File: src/rtl/univ_shift_pkg.sv
// Shared types for the universal shift register: operation modes, FSM states
// and small mode-classification helpers.
package univ_shift_pkg;

    typedef enum logic [2:0] {
        MODE_HOLD = 3'd0,
        MODE_LOAD = 3'd1,
        MODE_SHL  = 3'd2,
        MODE_SHR  = 3'd3,
        MODE_ROL  = 3'd4,
        MODE_ROR  = 3'd5,
        MODE_ASR  = 3'd6,
        MODE_CLR  = 3'd7
    } mode_e;

    typedef enum logic [1:0] {
        ST_IDLE = 2'd0,
        ST_RUN  = 2'd1,
        ST_DONE = 2'd2
    } state_e;

    // Shift and rotate modes run over several cycles; the rest finish at once
    function automatic logic is_multi_step(input logic [2:0] mode);
        logic res;
        case (mode)
            MODE_SHL, MODE_SHR, MODE_ROL, MODE_ROR, MODE_ASR: res = 1'b1;
            default:                                           res = 1'b0;
        endcase
        return res;
    endfunction

    function automatic logic sout_from_msb(input logic [2:0] mode);
        logic res;
        case (mode)
            MODE_SHL, MODE_ROL: res = 1'b1;
            default:            res = 1'b0;
        endcase
        return res;
    endfunction

endpackage

File: src/rtl/univ_shift_reg_if.sv
// Control/data bundle of the universal shift register; the requester drives
// the master side, the register implements the slave side.
interface univ_shift_reg_if #(
    parameter int WIDTH = 8
) ();

    localparam int CNT_W = $clog2(WIDTH) + 1;

    logic             en;
    logic             start;
    logic [2:0]       mode;
    logic [CNT_W-1:0] amount;
    logic [WIDTH-1:0] d;
    logic             sin;
    logic [WIDTH-1:0] q;
    logic             sout;
    logic             busy;
    logic             done;

    modport master (
        output en, start, mode, amount, d, sin,
        input  q, sout, busy, done
    );

    modport slave (
        input  en, start, mode, amount, d, sin,
        output q, sout, busy, done
    );

endinterface

File: src/rtl/shift_step.sv
// Single-bit step of every shift/rotate mode; non-shift modes pass q through.
module shift_step
    import univ_shift_pkg::*;
#(
    parameter int WIDTH = 8
) (
    input  logic [WIDTH-1:0] q,
    input  logic             sin,
    input  logic [2:0]       mode,
    output logic [WIDTH-1:0] q_next
);

    // One step of the selected operation
    always_comb begin
        q_next = q;
        case (mode)
            MODE_SHL: q_next = {q[WIDTH-2:0], sin};
            MODE_SHR: q_next = {sin, q[WIDTH-1:1]};
            MODE_ROL: q_next = {q[WIDTH-2:0], q[WIDTH-1]};
            MODE_ROR: q_next = {q[0], q[WIDTH-1:1]};
            MODE_ASR: q_next = {q[WIDTH-1], q[WIDTH-1:1]};
            default:  q_next = q;
        endcase
    end

endmodule

File: src/rtl/univ_shift_reg.sv
// Universal shift register: single-cycle LOAD/CLR/HOLD plus multi-cycle
// shift/rotate operations sequenced by an IDLE/RUN/DONE controller.
module univ_shift_reg
    import univ_shift_pkg::*;
#(
    parameter int WIDTH = 8
) (
    input  logic            clk,
    input  logic            reset_n,
    univ_shift_reg_if.slave bus
);

    localparam int CNT_W = $clog2(WIDTH) + 1;

    localparam logic [1:0] IDLE = 2'(ST_IDLE);
    localparam logic [1:0] RUN  = 2'(ST_RUN);
    localparam logic [1:0] DONE = 2'(ST_DONE);

    logic [WIDTH-1:0] q_r;
    logic [CNT_W-1:0] cnt_r;
    logic [1:0]       state_r;
    logic [2:0]       mode_r;
    logic             busy_r;
    logic             done_r;
    logic             sout_r;

    logic [WIDTH-1:0] q_nxt_s;
    logic [CNT_W-1:0] cnt_nxt_s;
    logic [1:0]       state_nxt_s;
    logic [2:0]       mode_nxt_s;
    logic [WIDTH-1:0] step_q_s;
    logic             sout_nxt_s;

    // Steps always use the latched mode; sin is taken live from the bus
    shift_step #(
        .WIDTH (WIDTH)
    ) u_step (
        .q      (q_r),
        .sin    (bus.sin),
        .mode   (mode_r),
        .q_next (step_q_s)
    );

    // Next-state, next-data and counter decode
    always_comb begin
        q_nxt_s     = q_r;
        cnt_nxt_s   = cnt_r;
        state_nxt_s = state_r;
        mode_nxt_s  = mode_r;
        if (!bus.en) begin
            state_nxt_s = state_r;
        end else if (state_r == RUN) begin
            q_nxt_s = step_q_s;
            // A zero count cannot occur in RUN; treat it as finished rather than wrap
            if (cnt_r <= CNT_W'(1)) begin
                cnt_nxt_s   = {CNT_W{1'b0}};
                state_nxt_s = DONE;
            end else begin
                cnt_nxt_s   = cnt_r - CNT_W'(1);
                state_nxt_s = RUN;
            end
        end else if (bus.start) begin
            mode_nxt_s = bus.mode;
            if (is_multi_step(bus.mode)) begin
                cnt_nxt_s = bus.amount;
                if (bus.amount != {CNT_W{1'b0}}) begin
                    state_nxt_s = RUN;
                end else begin
                    state_nxt_s = DONE;
                end
            end else begin
                state_nxt_s = DONE;
                case (bus.mode)
                    MODE_LOAD: q_nxt_s = bus.d;
                    MODE_CLR:  q_nxt_s = {WIDTH{1'b0}};
                    default:   q_nxt_s = q_r;
                endcase
            end
        end else if (state_r == DONE) begin
            state_nxt_s = IDLE;
        end else begin
            state_nxt_s = state_r;
        end
    end

    // Serial output tracks the bit that the latched mode will push out next
    always_comb begin
        if (sout_from_msb(mode_nxt_s)) begin
            sout_nxt_s = q_nxt_s[WIDTH-1];
        end else begin
            sout_nxt_s = q_nxt_s[0];
        end
    end

    // State, data and registered status update
    always_ff @(posedge clk or negedge reset_n) begin
        if (!reset_n) begin
            q_r     <= {WIDTH{1'b0}};
            cnt_r   <= {CNT_W{1'b0}};
            state_r <= IDLE;
            mode_r  <= 3'(MODE_HOLD);
            busy_r  <= 1'b0;
            done_r  <= 1'b0;
            sout_r  <= 1'b0;
        end else begin
            q_r     <= q_nxt_s;
            cnt_r   <= cnt_nxt_s;
            state_r <= state_nxt_s;
            mode_r  <= mode_nxt_s;
            busy_r  <= (state_nxt_s == RUN);
            done_r  <= (state_nxt_s == DONE);
            sout_r  <= sout_nxt_s;
        end
    end

    assign bus.q    = q_r;
    assign bus.busy = busy_r;
    assign bus.done = done_r;
    assign bus.sout = sout_r;

endmodule

File: src/flat_wrapper.sv
// flat-port wrapper written by rule: the top's interface ports become plain ports
module univ_shift_reg_flat import univ_shift_pkg::*;
#(
    parameter int WIDTH = 8
)
  (clk, reset_n, bus_en, bus_start, bus_mode, bus_amount, bus_d, bus_sin, bus_q, bus_sout, bus_busy, bus_done);
  univ_shift_reg_if #(.WIDTH(WIDTH)) bus_i ();
  input  logic clk;
  input  logic reset_n;
  input wire logic [$bits(bus_i.en)-1:0] bus_en;
  input wire logic [$bits(bus_i.start)-1:0] bus_start;
  input wire logic [$bits(bus_i.mode)-1:0] bus_mode;
  input wire logic [$bits(bus_i.amount)-1:0] bus_amount;
  input wire logic [$bits(bus_i.d)-1:0] bus_d;
  input wire logic [$bits(bus_i.sin)-1:0] bus_sin;
  output wire logic [$bits(bus_i.q)-1:0] bus_q;
  output wire logic [$bits(bus_i.sout)-1:0] bus_sout;
  output wire logic [$bits(bus_i.busy)-1:0] bus_busy;
  output wire logic [$bits(bus_i.done)-1:0] bus_done;
  assign bus_i.en = bus_en;
  assign bus_i.start = bus_start;
  assign bus_i.mode = bus_mode;
  assign bus_i.amount = bus_amount;
  assign bus_i.d = bus_d;
  assign bus_i.sin = bus_sin;
  assign bus_q = bus_i.q;
  assign bus_sout = bus_i.sout;
  assign bus_busy = bus_i.busy;
  assign bus_done = bus_i.done;
  univ_shift_reg #(.WIDTH(WIDTH)) u_core (.clk(clk), .reset_n(reset_n), .bus(bus_i));
endmodule
File: config.mk
export PLATFORM = ihp-sg13g2
export DESIGN_NAME = univ_shift_reg_flat
export DESIGN_NICKNAME = d
export VERILOG_FILES = /design/src/rtl/univ_shift_pkg.sv /design/src/rtl/univ_shift_reg_if.sv /design/src/rtl/shift_step.sv /design/src/rtl/univ_shift_reg.sv /design/src/flat_wrapper.sv
export SDC_FILE = /design/constraint.sdc
export NUM_CORES = 1
export LEC_CHECK = 0
export ABC_AREA = 1
export BUFFER_PORTS_ARGS = -buffer_cell sg13g2_buf_2
export CAP_MARGIN = 25
export CORE_UTILIZATION = 50
export DETAILED_ROUTE_END_ITERATION = 8
export PLACE_DENSITY_LB_ADDON = 0.05
export SLEW_MARGIN = 30
export SYNTH_ARGS = -nofsm -noshare
export SYNTH_HDL_FRONTEND = slang
export SYNTH_HIERARCHICAL = 1
export SYNTH_SLANG_ARGS = --single-unit
export TNS_END_PERCENT = 50
File: constraint.sdc
create_clock -name clk -period 1.1 [get_ports clk]
set_input_delay 0.22 -clock clk [delete_from_list [all_inputs] [get_ports clk]]
set_output_delay 0.22 -clock clk [all_outputs]
set_load 0.005 [all_outputs]
Yosys cells after proc, flatten, opt, wreduce, memory -nomap -nowiden

Cells that the tools add are included.
Widths: inputs -> output; s select.

Muxes and demuxes: 26
Reductions and logical operators: 8
Equal/unequal tests: 20
$add $sub $neg: 1
Order comparisons: 1

Operators by type and width:

| kind                | count |
|---|---|
| $pmux 8 s5          | 1 |
| $mux 8              | 4 |
| $eq 3x3->1 const B  | 8 |
| $mux 4              | 4 |
| $pmux 8 s2          | 1 |
| $eq 3x2->1 const B  | 5 |
| $mux 2              | 7 |
| $mux 3              | 3 |
| $mux 1              | 6 |
| $ne 6x6->1 const B  | 1 |
| $reduce_and 5->1    | 1 |
| $reduce_or 5->1     | 1 |
| $eq 2x1->1 const B  | 2 |
| $eq 2x2->1 const B  | 2 |
| $le 4x1->1 const B  | 1 |
| $reduce_bool 2->1   | 2 |
| $reduce_bool 4->1   | 1 |
| $sub 4x1->4 const B | 1 |
| $eq 3x1->1 const B  | 1 |
| $reduce_and 3->1    | 1 |
| $reduce_bool 3->1   | 1 |
| $ne 2x1->1 const B  | 1 |
| $reduce_or 2->1     | 1 |

Output and inout port bits: 11
Flip-flop bits (word level): 20
Input bits: 20
Word-level logic and storage cells: 64

Depth between registers and ports, before layout

Gate-level depths: netlist (run 1).

Word-level depth: 11
Gate-level depth with buffers: 12
Depth with buffers taken out: 12

Hierarchy

The synthesis (run 1) kept the hierarchy.

By module, submodules not included:

| module         | area an instance (sq um) | instances | cells an instance |
|---|---|---|---|
| univ_shift_reg | 1,966.5                  | 1         | 137 |
| shift_step     | 488.1                    | 1         | 64 |

Least setup slack after synthesis (run 1)

Ideal clock, no wire load.

Path kind: register to register
Start point: register u_core.mode_r[1]
End point: register u_core.sout_r (netlist: u_core/bus.sout)
Path slack: -45 ps
Required time: 983 ps
Clock period less this slack: 1,145 ps
Cell stages (with the launch flop): 12
Arrival time: 1,028 ps
Cells stage by stage: dfrbpq_1 xnor2_1 nand2_2 nor2_1 nor2_1 nand2_1 nand2_1 o21ai_1 nand2_1 nand2_1 nand2_1 nand2_1

Elaborated cells on any way between the ends: 16
Classes of those cells: 7 x eq/ne; 8 x mux; 1 x reduce/logical

RTL lines:

| item                                            | line                  | source |
|---|---|---|
| start, declared                                 | univ_shift_reg.sv:22  | `logic [2:0] mode_r;` |
| start signal, assigned                          | univ_shift_reg.sv:101 | `mode_r <= 3'(MODE_HOLD);` |
| start signal, assigned                          | univ_shift_reg.sv:109 | `mode_r <= mode_nxt_s;` |
| $eq 3x3->1 / $eq 3x2->1 (equally long branches) | shift_step.sv:16      | `case (mode)` |
| $pmux 8 s5 *                                    | shift_step.sv:16      |  |
| net u_core.step_q_s[0]                          | univ_shift_reg.sv:31  | `logic [WIDTH-1:0] step_q_s;` |
| $mux 8 *                                        | univ_shift_reg.sv:52  | `end else if (state_r == RUN) begin` |
| $mux 8 *                                        | univ_shift_reg.sv:50  | `if (!bus.en) begin` |
| net u_core.q_nxt_s[0]                           | univ_shift_reg.sv:27  | `logic [WIDTH-1:0] q_nxt_s;` |
| $mux 1 *                                        | univ_shift_reg.sv:88  | `if (sout_from_msb(mode_nxt_s)) begin` |
| net u_core.sout_nxt_s                           | univ_shift_reg.sv:32  | `logic sout_nxt_s;` |
| end signal, assigned                            | univ_shift_reg.sv:112 | `sout_r <= sout_nxt_s;` |
| end, declared                                   | univ_shift_reg.sv:25  | `logic sout_r;` |

The timed path passes the listed nets; every way through them passes the cells marked *.
A chain may end at the register's enable or synchronous reset.

Worst setup path in the final report (run 1)

Start point: register u_core.mode_r[2]
End point: register u_core.q_r[1] (netlist: u_core/bus.q[1])

Word-level cells in the longest chain between the ends: 3
Elaborated cells on any way between the ends: 9
Classes of those cells: 6 x eq/ne; 2 x mux; 1 x reduce/logical

RTL lines:

| item                                            | line                  | source |
|---|---|---|
| $eq 3x3->1 / $eq 3x2->1 (equally long branches) | shift_step.sv:16      |  |
| $pmux 8 s5 *                                    | shift_step.sv:16      |  |
| net u_core.step_q_s[1]                          | univ_shift_reg.sv:31  |  |
| $mux 8 *                                        | univ_shift_reg.sv:52  |  |
| end signal, assigned                            | univ_shift_reg.sv:98  | `q_r <= {WIDTH{1'b0}};` |
| end signal, assigned                            | univ_shift_reg.sv:106 | `q_r <= q_nxt_s;` |
| end, declared                                   | univ_shift_reg.sv:19  | `logic [WIDTH-1:0] q_r;` |

Marked as above.

==> results.sh, run 1 <==
export IMPL_status="complete, no violations"
export IMPL_fill_cells=275
export IMPL_timing_fmax_mhz=921
export IMPL_gp_routability_congestion=0.491
export IMPL_drt_antenna_violating_nets=0
export IMPL_dpl_hpwl_mm=4.10
export IMPL_wl_per_cell_um=19.9
export IMPL_post_route_period_util_pct=98.7
export IMPL_drt_first_pass_iters=4
export IMPL_arrival_ns=1.15
export IMPL_viasPerCell=5.58
export IMPL_grt_pass1_vias=1427
export IMPL_mostFrequentLayoutCells="nand2_1, buf_2, nor2_1, inv_1, dfrbpq_1"
export IMPL_ys_types=20
export IMPL_critPathKind="flip-flop to flip-flop"
export IMPL_ys_ff_latch=20
export IMPL_rsz0062_at_grt="yes"
export IMPL_root_buffer="buf_4"
export IMPL_finalSetupViolCount=0
export IMPL_tapCellCount=0
export IMPL_post_route_min_period_ns=1.09
export IMPL_power_mw=3.28
export IMPL_p_per_area_nw_per_um2=1100
export IMPL_h_tree_depth=2
export IMPL_clk_pin_slew_ns=0.04
export IMPL_netlist_instances=201
export IMPL_drv_cap=0
export IMPL_rows=18
export IMPL_yosysSeqAreaShare_pct=39.9
export IMPL_relSlewSlack_pct=92.4
export IMPL_grt_max_degree=9
export IMPL_placedCellCount=240
export IMPL_seqCellArea_um2=985
export IMPL_die_area_um2=11000
export IMPL_grtUsageTotal_pct=6.93
export IMPL_drt_iter0_drc=105
export IMPL_numPortBuffers=30
export IMPL_numCtsBuffers=5
export IMPL_holdCritPathClass="primary input to flip-flop"
export IMPL_seq_power_share_pct=47.4
export IMPL_clock_sinks=20
export IMPL_clock_latency_ns=0.19
export IMPL_p_leak_nw=122
export IMPL_ir_drop_uv=7430
export IMPL_instances_no_fill=255
export IMPL_diodes=0
export IMPL_wl_mm=5.07
export IMPL_crit_fanout=6
export IMPL_end_kind="flip-flop"
export IMPL_antenna_found_initial=0
export IMPL_power_frac_clock_pct=10.4
export IMPL_swShare_pct=34.7
export IMPL_final_common_cell="nand2_1"
export IMPL_r2r_start="u_core/mode_r[2]"
export IMPL_syn_cell_area_um2=2450
export IMPL_drv_fanout=0
export IMPL_grt_overflow=0
export IMPL_worst_pin_slew_ns=0.191
export IMPL_cp_required_ns=1.17
export IMPL_combPwrFrac_pct=42.1
export IMPL_synth_area_per_cell_um2=12.2
export IMPL_multiInputGateArea_um2=1320
export IMPL_fin_util_pct=63.1
export IMPL_ys_warn_count=5
export IMPL_power_switching_mw=1.14
export IMPL_intPower_mw=2.14
export IMPL_r2r_end="u_core/bus.q[1]"
export IMPL_worstHoldPathCells=3
export IMPL_synthesis_nets=221
export IMPL_vias=1424
export IMPL_slew_violations=0
export IMPL_skew_ns=0.00562
export IMPL_start_util_pct=51.8
export IMPL_worst_r2r_path_depth=8
export IMPL_synthToLayoutAreaGrowth_pct=21.7
export IMPL_core_area_um2=4740
export IMPL_drive_gt1_share_pct=24.3
export IMPL_rrSetupSlack_ns=0.01
export IMPL_final_net_count=275
export IMPL_cts_tree="done"
export IMPL_cts_path_max_buffers=2
export IMPL_pin_count=31
export IMPL_min_to="u_core/cnt_r[3]"
export IMPL_hp_start="bus_amount[3]"
export IMPL_drc=0
export IMPL_worstSetupStartpointType="flip-flop"
export IMPL_fp_dieH_um=105
export IMPL_cts_hold_buf=0
export IMPL_hold_viol_final=0
export IMPL_die_x_um=105
export IMPL_grt_pass1_wl_mm=8.40
==> worst max-delay path by stage <==
stage / slack [ns] / depth (start not counted) / start / to
after floorplan: -0.002 / 11 / u_core/mode_r[1] / u_core/bus.sout
after global placement: 0.05 / 10 / u_core/mode_r[1] / u_core/bus.sout
after detailed placement: 0.007 / 8 / u_core/mode_r[1] / u_core/bus.q[1]
after CTS: 0.001 / 8 / u_core/mode_r[1] / u_core/bus.q[1]
after global routing: -0.08 / 12 / u_core/mode_r[2] / u_core/bus.sout
final: 0.01 / 8 / u_core/mode_r[2] / u_core/bus.q[1]
==> layout make-up <==
cell class,instances,area share [%]
clock buffer,7,2.91
multi-input combinational,153,44.3
timing repair buffer,51,15.3
sequential,20,33.0
inverter,24,4.55
==> cell usage after synthesis (all sizes together) <==
library cell	count	share of area, %
nor2b	4	1.5
xnor2	2	1.2
inv	24	5.4
o21ai	14	5.2
nor3	11	4.1
nor2	28	8.6
nor4	1	0.44
a22oi	9	4.0
a21oi	4	1.5
nand3	15	5.5
dfrbpq	20	40
buf	4	2.3
nand4	4	1.8
nand2b	3	1.1
nand2	58	18
==> worst max-delay path, stage by stage, from the launching register on <==
cell,delay [ns]
dfrbpq_2,0.23
xnor2_1,0.16
buf_2,0.12
buf_2,0.11
nor3_1,0.05
nor2_1,0.08
nand2_1,0.07
a22oi_1,0.09
o21ai_1,0.07
==> power groups by stage <==
stage          Clock (mW)  Combinational [mW]  Sequential, mW
5_1_grt             0.384                1.56            1.59
3_5_place_dp            0                1.20            1.57
4_1_cts             0.350                1.21            1.56
3_3_place_gp            0                1.16            1.56
2_1_floorplan           0               0.831            1.52
6_report            0.342                1.38            1.55
==> sequential cells by signal (all words and copies together), names as in the netlist <==
signal and cells:
u_core/mode_r 3, u_core/cnt_r 4, u_core/bus.done 1, u_core/bus.busy 1, u_core/state_r 2, u_core/bus.q 8
u_core/bus.sout 1
==> stage by stage <==
step | hold slack, ns | instance area [um^2] | setup TNS (ns) | setup WS, ns
finish | 0.217 | 2990 | 0 | 0.0142
global route | 0.216 | 2990 | -0.369 | -0.0812
CTS | 0.212 | 2860 | 0 | 0.00149
detailed placement | 0.293 | 2770 | 0 | 0.00701
global placement | 0.287 | 2770 | 0 | 0.0466
floorplan | 0.267 | 2460 | -0.00183 | -0.00183
==> per-layer routing <==
layer   track usage [%]  wire (um)  vias to the layer above  share of wire [%]
Metal5                0          0                        -                  0
Metal4            0.313        150                        0                3.0
Metal3             9.69       1980                       34                 39
Metal2             19.0       2930                      609                 58
Metal1                -          -                      781                  -
==> timing repair <==
action,CTS,global route
setup endpoints to repair,0,11
hold endpoints to repair,0,0
resized for setup,0,17
setup buffers,0,8
==> logic make-up after synthesis <==
logic type / count (synthesis) / share of synthesized area, %
AOI/OAI and AO/OA: 27 / 10.6
xor gates and xnor gates: 2 / 1.18
buffers and inverters: 28 / 7.69
DFF: 20 / 39.9
and+or+nand+nor: 124 / 40.6
Power figures use the tool's default switching activity.
==> inputs of run 2 (changes only) <==
- CORE_ASPECT_RATIO: not set -> 0.8
==> results.sh, run 2 (same netlist as run 1, synthesis figures left out) <==
export IMPL_skew_ns=0.00421
export IMPL_drv_fanout=0
export IMPL_numCtsBuffers=5
export IMPL_final_common_cell="nand2_1"
export IMPL_worst_r2r_path_depth=11
export IMPL_drt_iter0_drc=72
export IMPL_grt_overflow=0
export IMPL_dpl_hpwl_mm=4.04
export IMPL_tapCellCount=0
export IMPL_drt_antenna_violating_nets=0
export IMPL_post_route_min_period_ns=1.10
export IMPL_synthToLayoutAreaGrowth_pct=23.7
export IMPL_cts_tree="done"
export IMPL_tns_ns=-0.00270
export IMPL_root_buffer="buf_4"
export IMPL_status="finished, violations left"
export IMPL_viasPerCell=5.85
export IMPL_p_per_area_nw_per_um2=1110
export IMPL_clock_latency_ns=0.19
export IMPL_drive_gt1_share_pct=26.4
export IMPL_drt_first_pass_iters=4
export IMPL_final_net_count=278
export IMPL_antenna_found_initial=0
export IMPL_multiInputGateArea_um2=1350
export IMPL_slew_violations=0
export IMPL_grt_pass1_wl_mm=8.41
export IMPL_critPathKind="flip-flop to flip-flop"
export IMPL_ir_drop_uv=17500
export IMPL_holdCritPathClass="primary input to flip-flop"
export IMPL_cp_required_ns=1.18
export IMPL_gp_routability_congestion=0.491
export IMPL_rows=16
export IMPL_failed_checks="setup timing"
export IMPL_worst_pin_slew_ns=0.221
export IMPL_drc=0
export IMPL_cts_path_max_buffers=2
export IMPL_fin_util_pct=64.5
export IMPL_start_util_pct=52.2
export IMPL_fp_dieH_um=97.7
export IMPL_worstHoldPathCells=3
export IMPL_cp_cell_sequence="xnor2_1 > nand2_2 > nor2_2 > nor2_2 > nand2_2 > nand2_2 > o21ai_1 > nand2_1 > nand2_2 > nand2_2 > nand2_2"
export IMPL_mostFrequentLayoutCells="nand2_1, buf_2, inv_1, buf_1, nor2_1"
export IMPL_pin_count=31
export IMPL_grt_max_degree=9
export IMPL_core_area_um2=4700
export IMPL_clk_pin_slew_ns=0.04
export IMPL_crit_buf_inv=0
export IMPL_relSlewSlack_pct=91.2
export IMPL_wl_mm=5.29
export IMPL_vias=1510
export IMPL_fill_cells=279
export IMPL_seqCellArea_um2=987
export IMPL_hold_viol_final=0
export IMPL_grt_pass1_vias=1436
export IMPL_slowest_stage="dfrbpq_2"
export IMPL_power_mw=3.38
export IMPL_cp_common_cell="nand2_2"
export IMPL_rsz0062_at_grt="yes"
export IMPL_finalSetupViolCount=1
export IMPL_numPortBuffers=30
export IMPL_diodes=0
export IMPL_wl_per_cell_um=20.5
export IMPL_arrival_ns=1.18
export IMPL_cpLargestDelayFamily="simple AND/OR/NAND/NOR gates"
export IMPL_p_leak_nw=114
export IMPL_clock_sinks=20
export IMPL_crit_cells=11
export IMPL_die_area_um2=11100
export IMPL_grtUsageTotal_pct=6.87
export IMPL_post_route_period_util_pct=100
export IMPL_crit_fanout=6
export IMPL_h_tree_depth=2
export IMPL_largest_reg_flops=8
export IMPL_end_kind="flip-flop"
export IMPL_die_x_um=113
export IMPL_setup_ws_ns=-0.00270
export IMPL_drv_cap=0
export IMPL_timing_fmax_mhz=907
export IMPL_max_stage_delay_ns=0.22
export IMPL_worstSetupStartpointType="flip-flop"
[run 2: changes by cell type in the layout (fill, tap and decap cells not counted)]
cell and change:
buf_1 +5, buf_2 -2, dfrbpq_1 -1, dfrbpq_2 +1
inv_1 +1, inv_2 -1, nand2_1 -6, nand2_2 +6
nor2_1 -2, nor2_2 +2
[run 2: worst paths after layout]
kind	from	to	slack [ns]
setup / recovery	u_core/mode_r[2]	u_core/bus.sout	-0.003
hold / removal	bus_amount[3]	u_core/cnt_r[3]	0.23
setup reg to reg	u_core/mode_r[2]	u_core/bus.sout	-0.003
hold reg to reg	u_core/cnt_r[3]	u_core/cnt_r[3]	0.30
max in group asynchronous	reset_n	u_core/state_r[0]	0.55
min in group asynchronous	reset_n	u_core/bus.q[1]	0.26
[run 2: final cells by class]
cell class	count	share of cell area [%]
inverter	24	4.42
clock buffer	7	2.87
multi-input combinational	153	44.5
timing repair buffer	54	15.7
sequential	20	32.5
[run 2: metrics by stage]
stage	setup WS (ns)	hold slack (ns)	instances	area, um^2
2_1_floorplan	-0.00183	0.267	201	2460
3_3_place_gp	0.0416	0.299	242	2790
3_5_place_dp	0.00767	0.294	242	2790
4_1_cts	0.00295	0.220	249	2870
5_1_grt	-0.103	0.224	258	3040
6_report	-0.00270	0.226	258	3040
[run 2: power breakdown]
part	total [mW]	internal, mW	switching, mW
Sequential	1.55	1.38	0.167
Clock	0.362	0.188	0.174
Combinational	1.47	0.612	0.854
Total	3.38	2.18	1.20
[run 2: tightest hold or removal path: cells and delay by family]
kind / cells / cell delay [ns]
buffers and inverters: 1 / 0.06
and+or+nand+nor: 2 / 0.10
[run 2: routing by layer]
layer   track usage (%)  up-vias  routed length [um]
Metal1                -      783                   -
Metal2             17.3      682                2700
Metal3             10.9       45                2360
Metal4                0        0                 221
Metal5                0        -                   0
[run 2: repair_timing]
item,CTS,global route
setup buffers,0,9
gates resized for setup,0,24
hold buffers,0,0
endpoints found under the setup margin,0,11
==> inputs of run 3 (changes only) <==
- CORE_UTILIZATION: 50 -> 47
- REMOVE_ABC_BUFFERS: not set -> 1
==> results.sh, run 3 (same netlist as run 1, synthesis figures left out) <==
export IMPL_die_x_um=116
export IMPL_drive_gt1_share_pct=24.1
export IMPL_slew_violations=0
export IMPL_relSlewSlack_pct=92.6
export IMPL_finalSetupViolCount=0
export IMPL_root_buffer="buf_4"
export IMPL_drv_fanout=0
export IMPL_numCtsBuffers=5
export IMPL_numPortBuffers=30
export IMPL_grt_pass1_wl_mm=8.45
export IMPL_largest_reg_flops=8
export IMPL_rows=16
export IMPL_status="complete, no violations"
export IMPL_ir_drop_uv=10400
export IMPL_grtUsageTotal_pct=6.52
export IMPL_grt_overflow=0
export IMPL_gp_routability_congestion=0.484
export IMPL_final_net_count=279
export IMPL_clock_latency_ns=0.19
export IMPL_drc=0
export IMPL_hold_slack_ns=0.231
export IMPL_cts_tree="done"
export IMPL_fill_cells=291
export IMPL_pin_count=31
export IMPL_wl_mm=5.40
export IMPL_start_util_pct=50.6
export IMPL_p_per_area_nw_per_um2=1100
export IMPL_p_leak_nw=124
export IMPL_holdCritPathClass="primary input to flip-flop"
export IMPL_cp_required_ns=1.17
export IMPL_rsz0062_at_grt="yes"
export IMPL_tapCellCount=0
export IMPL_worst_pin_slew_ns=0.187
export IMPL_instances_no_fill=257
export IMPL_worstSetupStartpointType="flip-flop"
export IMPL_grt_max_degree=9
export IMPL_timing_fmax_mhz=934
export IMPL_crit_fanout=6
export IMPL_clk_pin_slew_ns=0.04
export IMPL_critPathKind="flip-flop to flip-flop"
export IMPL_hold_viol_final=0
export IMPL_post_route_min_period_ns=1.07
export IMPL_h_tree_depth=2
export IMPL_antenna_found_initial=0
export IMPL_synthToLayoutAreaGrowth_pct=22.2
export IMPL_drt_antenna_violating_nets=0
export IMPL_clock_sinks=20
export IMPL_diodes=0
export IMPL_vias=1455
export IMPL_placedCellCount=244
export IMPL_mostFrequentLayoutCells="nand2_1, buf_2, nor2_1, inv_1, buf_1"
export IMPL_post_route_period_util_pct=97.3
export IMPL_wl_per_cell_um=21.0
export IMPL_drt_iter0_drc=104
export IMPL_core_area_um2=4850
export IMPL_fp_dieH_um=99.6
export IMPL_viasPerCell=5.66
export IMPL_die_area_um2=11500
export IMPL_cts_path_max_buffers=2
export IMPL_drv_cap=0
export IMPL_arrival_ns=1.14
export IMPL_dpl_hpwl_mm=4.22
export IMPL_end_kind="flip-flop"
export IMPL_skew_ns=0.00558
export IMPL_grt_pass1_vias=1478
export IMPL_drt_first_pass_iters=4
export IMPL_final_common_cell="nand2_1"
-- run 3: area by class of cell --
type / count / area (um^2) / area share, %
Timing Repair Buffer: 55 / 468 / 15.6
Inverter: 24 / 132 / 4.42
Clock buffer: 5 / 72.6 / 2.42
Multi-Input combinational cell: 153 / 1340 / 44.7
Sequential cell: 20 / 985 / 32.8
-- run 3: worst max-delay path: stages (launching register included) --
cell	delay [ns]
dfrbpq_2	0.22
xnor2_1	0.10
buf_2	0.11
nand2_2	0.06
nor2_2	0.07
nor2_2	0.05
nand2_2	0.04
nand2_2	0.05
o21ai_1	0.04
nand2_1	0.08
nand2_2	0.05
nand2_2	0.05
nand2_2	0.03
-- run 3: routing by layer --
metal | vias to the layer above | wire length [um] | track usage, %
Metal5 | - | 0 | 0
Metal1 | 785 | - | -
Metal4 | 0 | 261 | 0
Metal2 | 622 | 2730 | 16.4
Metal3 | 48 | 2410 | 10.7
-- run 3: final timing paths --
path,from,to,slack [ns],depth (start not counted)
worst max-delay path,u_core/mode_r[1],u_core/bus.sout,0.03,12
worst min register to register,u_core/cnt_r[0],u_core/cnt_r[0],0.31,2
min in group asynchronous,reset_n,u_core/mode_r[2],0.25,1
worst max register to register,u_core/mode_r[1],u_core/bus.sout,0.03,12
max in group asynchronous,reset_n,u_core/cnt_r[1],0.59,2
worst min-delay path,bus_amount[3],u_core/cnt_r[3],0.23,3
-- run 3: stage by stage --
| step | setup TNS (ns) | power [mW] | area, um^2 | utilization [%] | worst slack, ns |
|---|---|---|---|---|---|
| floorplan | -0.0457 | 2.29 | 2400 | - | -0.0457 |
| global placement | 0 | 2.75 | 2800 | 57.7 | 0.0346 |
| detailed placement | -0.000504 | 2.79 | 2800 | 57.7 | -0.000504 |
| CTS | 0 | 3.15 | 2880 | 59.5 | 0.0118 |
| global route | -0.216 | 3.53 | 3000 | 61.9 | -0.0621 |
| finish | 0 | 3.29 | 3000 | 61.9 | 0.0294 |
-- run 3: power breakdown --
part	total (mW)	internal (mW)	switching, mW
combinational	1.41	0.571	0.842
clock	0.325	0.167	0.157
sequential	1.55	1.38	0.172
total	3.29	2.12	1.17
-- run 3: timing repair --
action	in CTS	in global routing
pin swaps	1	10
setup buffers	1	7
setup endpoints to repair	5	10
hold buffers	0	0
gates resized for setup	2	15
